**config.mk**
```make
export PLATFORM = asap7
export DESIGN_NAME = header_feeder
export DESIGN_NICKNAME = d
export VERILOG_FILES = /design/src/rtl/header_feeder.sv
export SDC_FILE = /design/constraint.sdc
export NUM_CORES = 2
export LEC_CHECK = 0
export BUFFER_PORTS_ARGS = -buffer_cell BUFx4_ASAP7_75t_R
export CORE_ASPECT_RATIO = 1.4
export CORE_MARGIN = 1.5
export CORE_UTILIZATION = 55
export CORNER = TC
export DETAILED_ROUTE_END_ITERATION = 16
export HOLD_SLACK_MARGIN = 3.0
export PLACE_DENSITY_LB_ADDON = 0.3
export RECOVER_POWER = 25
export SETUP_SLACK_MARGIN = 30.0
export SLEW_MARGIN = 30
export SYNTH_ARGS = -nofsm -noshare
export SYNTH_HDL_FRONTEND = slang
export SYNTH_SLANG_ARGS = --single-unit
export TNS_END_PERCENT = 30
```
**constraint.sdc**
```tcl
# times in ps, capacitances in fF
create_clock -name clk -period 650 [get_ports clk]
set_input_delay 32.5 -clock clk [delete_from_list [all_inputs] [get_ports clk]]
set_output_delay 32.5 -clock clk [all_outputs]
set_load 5 [all_outputs]
```
**src/rtl/header_feeder.sv**
```systemverilog
// Host-side header buffer and byte-request server for the tt_um_bitcoin miner core.
// Optional build macro NONCE_AUTOINC_EN: bump the little-endian nonce when a job completes.
module header_feeder #(
  parameter int HDR_BYTES  = 80,
  parameter int HASH_BYTES = 32,
  parameter int NONCE_OFS  = 76
) (
  input  logic                    clk,
  input  logic                    rst,
  input  logic                    load_valid,
  input  logic [7:0]              load_data,
  output logic                    load_ready,
  input  logic                    go,
  output logic                    busy,
  output logic                    miner_start,
  input  logic                    miner_rq,
  input  logic                    miner_done,
  input  logic [7:0]              miner_addr,
  output logic [7:0]              miner_data,
  output logic                    miner_rdy,
  output logic [HASH_BYTES*8-1:0] digest,
  output logic                    digest_valid,
  output logic                    addr_err
);

  localparam int ADDR_W = $clog2(HDR_BYTES);
  localparam int CNT_W  = $clog2(HASH_BYTES + 1);
  localparam logic [7:0]        ADDR_LIMIT = 8'(HDR_BYTES);
  localparam logic [ADDR_W-1:0] LAST_LOAD  = ADDR_W'(HDR_BYTES - 1);
  localparam logic [CNT_W-1:0]  LAST_BYTE  = CNT_W'(HASH_BYTES - 1);

`ifdef NONCE_AUTOINC_EN
  localparam bit NONCE_INC = 1'b1;
`else
  localparam bit NONCE_INC = 1'b0;
`endif

  typedef enum logic [2:0] {
    S_IDLE,
    S_START,
    S_SERVE,
    S_COLLECT,
    S_DONE
  } state_t;

  state_t            state, state_n;
  logic [7:0]        hdr_mem [HDR_BYTES];
  logic [ADDR_W-1:0] load_ptr;
  logic              header_loaded;
  logic              rq_q;
  logic              start_cnt;
  logic [CNT_W-1:0]  byte_cnt;
  logic [31:0]       nonce;

  logic req_ev, load_we, accept_go, do_serve, do_collect, do_ack, enter_done;

  assign req_ev      = miner_rq & ~rq_q;
  assign load_ready  = (state == S_IDLE);
  assign busy        = (state != S_IDLE);
  assign miner_start = (state == S_START);
  assign load_we     = load_ready & load_valid;
  assign nonce       = {hdr_mem[NONCE_OFS+3], hdr_mem[NONCE_OFS+2],
                        hdr_mem[NONCE_OFS+1], hdr_mem[NONCE_OFS]};

  always_ff @(posedge clk) begin
    if (rst) state <= S_IDLE;
    else     state <= state_n;
  end

  // NOTE: every output of this block gets a default first, so no path can infer a latch.
  always_comb begin
    state_n    = state;
    accept_go  = 1'b0;
    do_serve   = 1'b0;
    do_collect = 1'b0;
    do_ack     = 1'b0;
    enter_done = 1'b0;
    case (state)
      S_IDLE: begin
        if (go && header_loaded) begin
          accept_go = 1'b1;
          state_n   = S_START;
        end
      end
      S_START: begin
        if (start_cnt) state_n = S_SERVE;
      end
      S_SERVE, S_COLLECT: begin
        if (req_ev) begin
          do_ack = 1'b1;
          if (miner_done) begin
            do_collect = 1'b1;
            if (byte_cnt == LAST_BYTE) begin
              enter_done = 1'b1;
              state_n    = S_DONE;
            end else begin
              state_n = S_COLLECT;
            end
          end else begin
            do_serve = 1'b1;
          end
        end
      end
      S_DONE: begin
        do_ack = req_ev;
        if (!miner_done) state_n = S_IDLE;
      end
      default: state_n = S_IDLE;
    endcase
  end

  // NOTE: state registers use non-blocking assignments so every flop samples pre-edge values.
  always_ff @(posedge clk) begin
    if (rst) begin
      rq_q          <= 1'b0;
      start_cnt     <= 1'b0;
      load_ptr      <= '0;
      header_loaded <= 1'b0;
      miner_rdy     <= 1'b0;
      miner_data    <= 8'h00;
      addr_err      <= 1'b0;
      digest        <= '0;
      digest_valid  <= 1'b0;
      byte_cnt      <= '0;
    end else begin
      rq_q      <= miner_rq;
      miner_rdy <= do_ack;
      start_cnt <= (state == S_START) ? ~start_cnt : 1'b0;

      if (load_we) begin
        if (load_ptr == LAST_LOAD) begin
          load_ptr      <= '0;
          header_loaded <= 1'b1;
        end else begin
          load_ptr <= load_ptr + 1'b1;
        end
      end

      if (accept_go) begin
        digest_valid <= 1'b0;
        addr_err     <= 1'b0;
        byte_cnt     <= '0;
        digest       <= '0;
      end

      if (do_serve) begin
        if (miner_addr < ADDR_LIMIT) begin
          miner_data <= hdr_mem[miner_addr[ADDR_W-1:0]];
        end else begin
          miner_data <= 8'h00;
          addr_err   <= 1'b1;
        end
      end

      // Digest bytes arrive MSB-first: byte i lands in the i-th byte lane from the top.
      if (do_collect) begin
        for (int k = 0; k < HASH_BYTES; k++) begin
          if (byte_cnt == CNT_W'(k)) digest[8*(HASH_BYTES-1-k) +: 8] <= miner_addr;
        end
        byte_cnt <= byte_cnt + 1'b1;
      end

      if (enter_done) digest_valid <= 1'b1;
    end
  end

  // NOTE: the header buffer has a reset so unloaded bytes read as 0x00; this keeps it in flops, not RAM.
  always_ff @(posedge clk) begin
    if (rst) begin
      for (int k = 0; k < HDR_BYTES; k++) hdr_mem[k] <= 8'h00;
    end else if (load_we) begin
      hdr_mem[load_ptr] <= load_data;
    end else if (NONCE_INC && enter_done) begin
      {hdr_mem[NONCE_OFS+3], hdr_mem[NONCE_OFS+2],
       hdr_mem[NONCE_OFS+1], hdr_mem[NONCE_OFS]} <= nonce + 32'd1;
    end
  end

endmodule

```
======== Word level (Yosys, flattened, before mapping) ========
Index checks and enable logic that the tools add are counted.
cells by class
  reduce and logical (&&, ||, !) cells .... 11
  magnitude comparators ................... 4
  mux-type cells .......................... 70
  bitwise operators ....................... 7
  equality and inequality tests ........... 41
  multipliers ............................. 0
  divide/modulo/power cells ............... 0
  $add $sub $neg .......................... 2
  shift-type cells ........................ 0
operators with widths
  kind                                                                          count
  640-bit bitwise mux                                                           1
  256-bit two-way mux                                                           2
  8-bit two-way mux                                                             36
  6-bit by 5-bit == test with 1-bit output, second input constant               16
  8-bit binary-select mux with 7-bit select                                     1
  8-bit demux with 7-bit select                                                 1
  6-bit by 4-bit == test with 1-bit output, second input constant               8
  6-bit by 3-bit == test with 1-bit output, second input constant               4
  1-bit two-way mux                                                             18
  3-bit two-way mux                                                             6
  8-bit greater-or-equal comparator, second input constant                      2
  7-bit NOT with 8-bit output                                                   2
  6-bit by 2-bit == test with 1-bit output, second input constant               2
  6-bit two-way mux                                                             2
  3-bit one-hot mux with 4 select lines                                         1
  8-bit by 1-bit less-than comparator with 1-bit output, second input constant  1
  8-bit by 7-bit less-than comparator with 1-bit output, second input constant  1
  7-bit by 1-bit adder with 7-bit output, second input constant                 1
  7-bit == test, second input constant                                          1
  7-bit two-way mux                                                             1
  6-bit by 1-bit adder with 6-bit output, second input constant                 1
  3-bit by 2-bit == test with 1-bit output, second input constant               2
  6-bit by 1-bit == test with 1-bit output, second input constant               1
  6-bit zero test                                                               1
  14 further kinds                                                              23
storage, ports and cells
  memories ................................ 0
  bits in latches ......................... 0
  logic and storage cells ................. 226
  output and inout bits ................... 270
  memory bits (read-only) ................. 0
  register bits after elaboration ......... 926
  RAM bits ................................ 0

======== Longest topological paths before layout ========
  depth after elaboration ................. 6
  depth in mapped cells ................... 12
  depth with buffers taken out ............ 9

======== Worst setup path before layout ========
No wires, ideal clock.
  path type ............................... reg2reg
  start ................................... reg state[1]
  end ..................................... reg hdr_mem[581] (netlist name)
  clock period less this slack ............ 366.5 ps
  library setup time ...................... 20.1 ps
  path slack .............................. 283.5 ps
  stages on the path, launching flop included .. 13
  arrival time ............................ 346.4 ps
  path through ............................ DFFHQNx1 > INVx2 > OR3x1 > BUFx6f > INVx6 > AND2x4 > BUFx12f > AND5x2 > BUFx6f > NAND2x2 > BUFx3 > NAND2x1 > OA211x2
between the ends
  longest elaborated chain between the ends .. 2
RTL lines
  what                             RTL line  text
  from (decl)                      46        state_t state, state_n;
  from (signal assigned)           67        else state <= state_n;
  3-bit zero test                  58        assign load_ready = (state == S_IDLE);
  named net load_ready             12        output logic load_ready,
  1-bit AND                        61        assign load_we = load_ready & load_valid;
  to (signal, indexed assignment)  172       hdr_mem[load_ptr] <= load_data;
  to (signal, indexed assignment)  175       hdr_mem[NONCE_OFS+1], hdr_mem[NONCE_OFS]} <= nonce + 32'd1;
  to (decl)                        47        logic [7:0] hdr_mem [HDR_BYTES];
The timed path passes the listed nets, and every way through them passes these cells.
A chain may end at the register's enable or synchronous reset.

======== Worst setup path after layout ========
  start ................................... in rst
  end ..................................... reg hdr_mem[523] (netlist name)
RTL lines
  what         RTL line  text
  from (decl)  9         input logic rst,
No word-level cell between the ends.

==> results by group <==
Logic synthesis
  • Synthesized instance count: 5136
  • Synth Net Count: 5158
  • Synth Register Bits: 926
  • Register area share after synthesis: 0.415
  • Synth cell types: 35
  • Syn avg cell area: 0.127 um2
  • Ys Warns: 1
  • Post-Syn Area: between 600 and 700 um2

Routing
  • Post-DRT Antenna Nets: 0
  • WL M2: 5600 um
  • Post-route DRC: 0
  • Drt initial violations: approximately 1600
  • Via count: between 40000 and 50000
  • Post-Route WL: around 16000 um
  • M4 wire len: 2050 um
  • DR vias/cell: between 8 and 9
  • Wire length on M3: between 7000 and 8000 um
  • Avg WL per Cell: 2.91 um
  • Highest routed layer: M6
  • Detailed Routing Iterations Pass 1: 6

Cells and area
  • Commonest cells after routing, fill and taps aside: NAND2x1 (1043), DFFHQNx1 (926), OA211x2 (924)
  • Core Util, Final: 0.583
  • Final net count: 5061
  • Syn-to-layout area delta: 5.33%
  • Most common cell after layout, fill and taps aside: NAND2x1
  • Post-route cell area: 685 um2
  • Fraction of layout cells with a size suffix above 1: 0.299
  • # diodes: 0

Setup path
  • Worst setup startpoint: rst
  • Crit path arrival time: approximately 600 ps
  • R2r startpoint: state[1]
  • CP Class: in2reg
  • Worst path most repeated cell: BUFx2
  • Data required, critical path: between 700 and 800 ps
  • CP max stage delay: roughly 260 ps
  • Reg2reg setup slack: 168 ps
  • End of the critical path: hdr_mem[523]
  • Slowest cell on crit path: INVx1
  • Worst Reg2Reg Path Length in Cells: 8
  • FF-to-FF End: hdr_mem[101]
  • Worst Setup End Kind: flop
  • Critical path, cell by cell: BUFx2 > BUFx2 > BUFx2 > INVx1 > BUFx2 > OA211x2
  • Worst-path fanout max: a little under 90
  • Startpoint types: primary input

Worst hold path
  • HP Class: in2reg

Status
  • Failing checks: max-capacitance violations, max-slew violations
  • Outcome: complete, but fails checks

Place
  • Routability cong.: 0.596
  • Detailed Place HPWL: 9730 um
  • DP Area: 658 um2
  • Port Buffer Count: around 290

STA
  • Fmax: 1870 MHz
  • Setup TNS: 0 ps
  • Fin crit period: between 500 and 600 ps
  • Worst slew pin tran: 617 ps
  • WHS: ~9.6 ps
  • Final slew viol count: 90
  • RSZ-0062 raised after global routing: false
  • Clock Skew: ~14 ps
  • # setup viols final: 0
  • Slew headroom: -0.929
  • Crit share post-route: 0.821
  • Final hold viol count: 0

Pwr
  • Pwr Density: ~5000 mW/mm2
  • Peak VDD IR: 2.91 mV
  • Leak: 688 nW

Floorplan
  • Core area: 0.00117 mm2
  • Die area: 0.00140 mm2
  • Initial Utilization: 0.554
  • I/O pin total: 292
  • Chip height: 43.7 um
  • Cell Rows: 150
  • Die Width: roughly 32 um

Global routing
  • GRT overflow: 0
  • Total track usage: 0.129
  • First-pass GRT wire length: 23500 um
  • Vias in the first global route: 39800
  • Largest net degree at the start of global routing: ~200

Clock network
  • Clk buf depth: 3
  • Post-CTS Setup Inserts: 0
  • CTS Sinks: 926
  • Post_cts resized: 0
  • CTS H-tree lvls: 2
  • CTS root buffer: BUFx8
  • Num CTS Buffers: 46
  • Hold buffer count at cts: 14
  • Clock slew at reported path FFs: approximately 22 ps
  • CTS tree: done
  • Clk Latency, worst-skew pair: 107 ps

Run
  • Max-Cap Viols: 1
## layer usage
layer  track usage  vias to the layer above
M7               0                        -
M6               0                        0
M5          0.0226                        6
M4          0.0290                      293
M3           0.265                     3530
M2           0.311                    25600
M1               -                    17300
## cell usage after synthesis
cell type | instances | area share
AND2x2 | 19 | 0.0026
AND2x4 | 1 | 0.00022
AND3x1 | 64 | 0.0086
AND4x1 | 14 | 0.0022
AND4x2 | 1 | 0.00018
AND5x1 | 1 | 0.00018
AND5x2 | 8 | 0.0036
AO21x1 | 310 | 0.042
AO221x1 | 3 | 0.00067
AO22x1 | 8 | 0.0016
AO33x2 | 29 | 0.0065
AOI211x1 | 1 | 0.00027
AOI21x1 | 253 | 0.045
BUFx12f | 1 | 0.00040
BUFx2 | 466 | 0.052
BUFx3 | 31 | 0.0042
BUFx4f | 4 | 0.00072
BUFx6f | 13 | 0.0029
DFFHQNx1 | 926 | 0.42
INVx1 | 577 | 0.039
INVx2 | 1 | 0.000090
INVx6 | 1 | 0.00018
NAND2x1 | 1042 | 0.14
NAND2x2 | 20 | 0.0045
NOR2x1 | 25 | 0.0034
OA211x2 | 924 | 0.17
OA21x2 | 19 | 0.0030
OA33x2 | 32 | 0.0072
OAI21x1 | 4 | 0.00072
OAI22x1 | 8 | 0.0018
OR2x2 | 5 | 0.00067
OR3x1 | 304 | 0.041
OR4x1 | 14 | 0.0022
OR5x1 | 4 | 0.00072
XNOR2x2 | 3 | 0.00074
## sequential cells by signal, indices dropped and copies added, names as in the netlist
name,flops
load_ptr,7
hdr_mem,640
addr_err,1
header_loaded,1
miner_rdy,1
digest_valid,1
rq_q,1
digest,256
start_cnt,1
byte_cnt,6
miner_data,8
state,3
## cell families after synthesis
logic type | Yosys count | share of synthesized area
AOI/OAI and AO/OA | 1591 | 0.275
xor gates and xnor gates | 3 | 0.000740
buffers and inverters | 1094 | 0.0995
and+or+nand+nor | 1522 | 0.210
DFF | 926 | 0.415
## power breakdown
| group | switching [mW] | total (mW) | internal, mW |
|---|---|---|---|
| Clock | 0.591 | 1.27 | 0.675 |
| Sequential | 0.0103 | 1.72 | 1.71 |
| Combinational | 0.253 | 0.382 | 0.129 |
## worst min path at each step
| stage | start | end | slack (ps) | depth (start not counted) |
|---|---|---|---|---|
| after floorplan | miner_rq | rq_q | 40 | 1 |
| after global placement | start_cnt | start_cnt | 54 | 1 |
| after detailed placement | start_cnt | start_cnt | 55 | 1 |
| after CTS | miner_addr[3] | digest[35] | 7 | 4 |
| after global routing | load_data[1] | hdr_mem[529] | 4 | 3 |
| final | load_data[4] | hdr_mem[84] | 10 | 4 |
## critical path, delay by kind of cell
family	cells	cell delay, ps
compound gates	1	47
buf+inv	5	483
## stage by stage
| stage | setup slack [ps] | cells | power, mW |
|---|---|---|---|
| 3_3_place_gp | 190 | 5334 | 2.14 |
| 4_1_cts | 182 | 5431 | 3.36 |
| 6_report | 116 | 5448 | 3.37 |
| 3_5_place_dp | 185 | 5336 | 2.15 |
| 2_1_floorplan | 284 | 5136 | 2.10 |
| 5_1_grt | 115 | 5448 | 3.42 |
## area by class of cell
type	count	area, um2
timing repair buffer	370	41.7
inverter	579	25.4
sequential	926	270
clock buffer	76	20.6
tap	376	11.0
multi-input combinational	3116	316
fill	5921	489
clock inverter	5	0.758
Note: power is estimated with default switching activity, not from simulation.
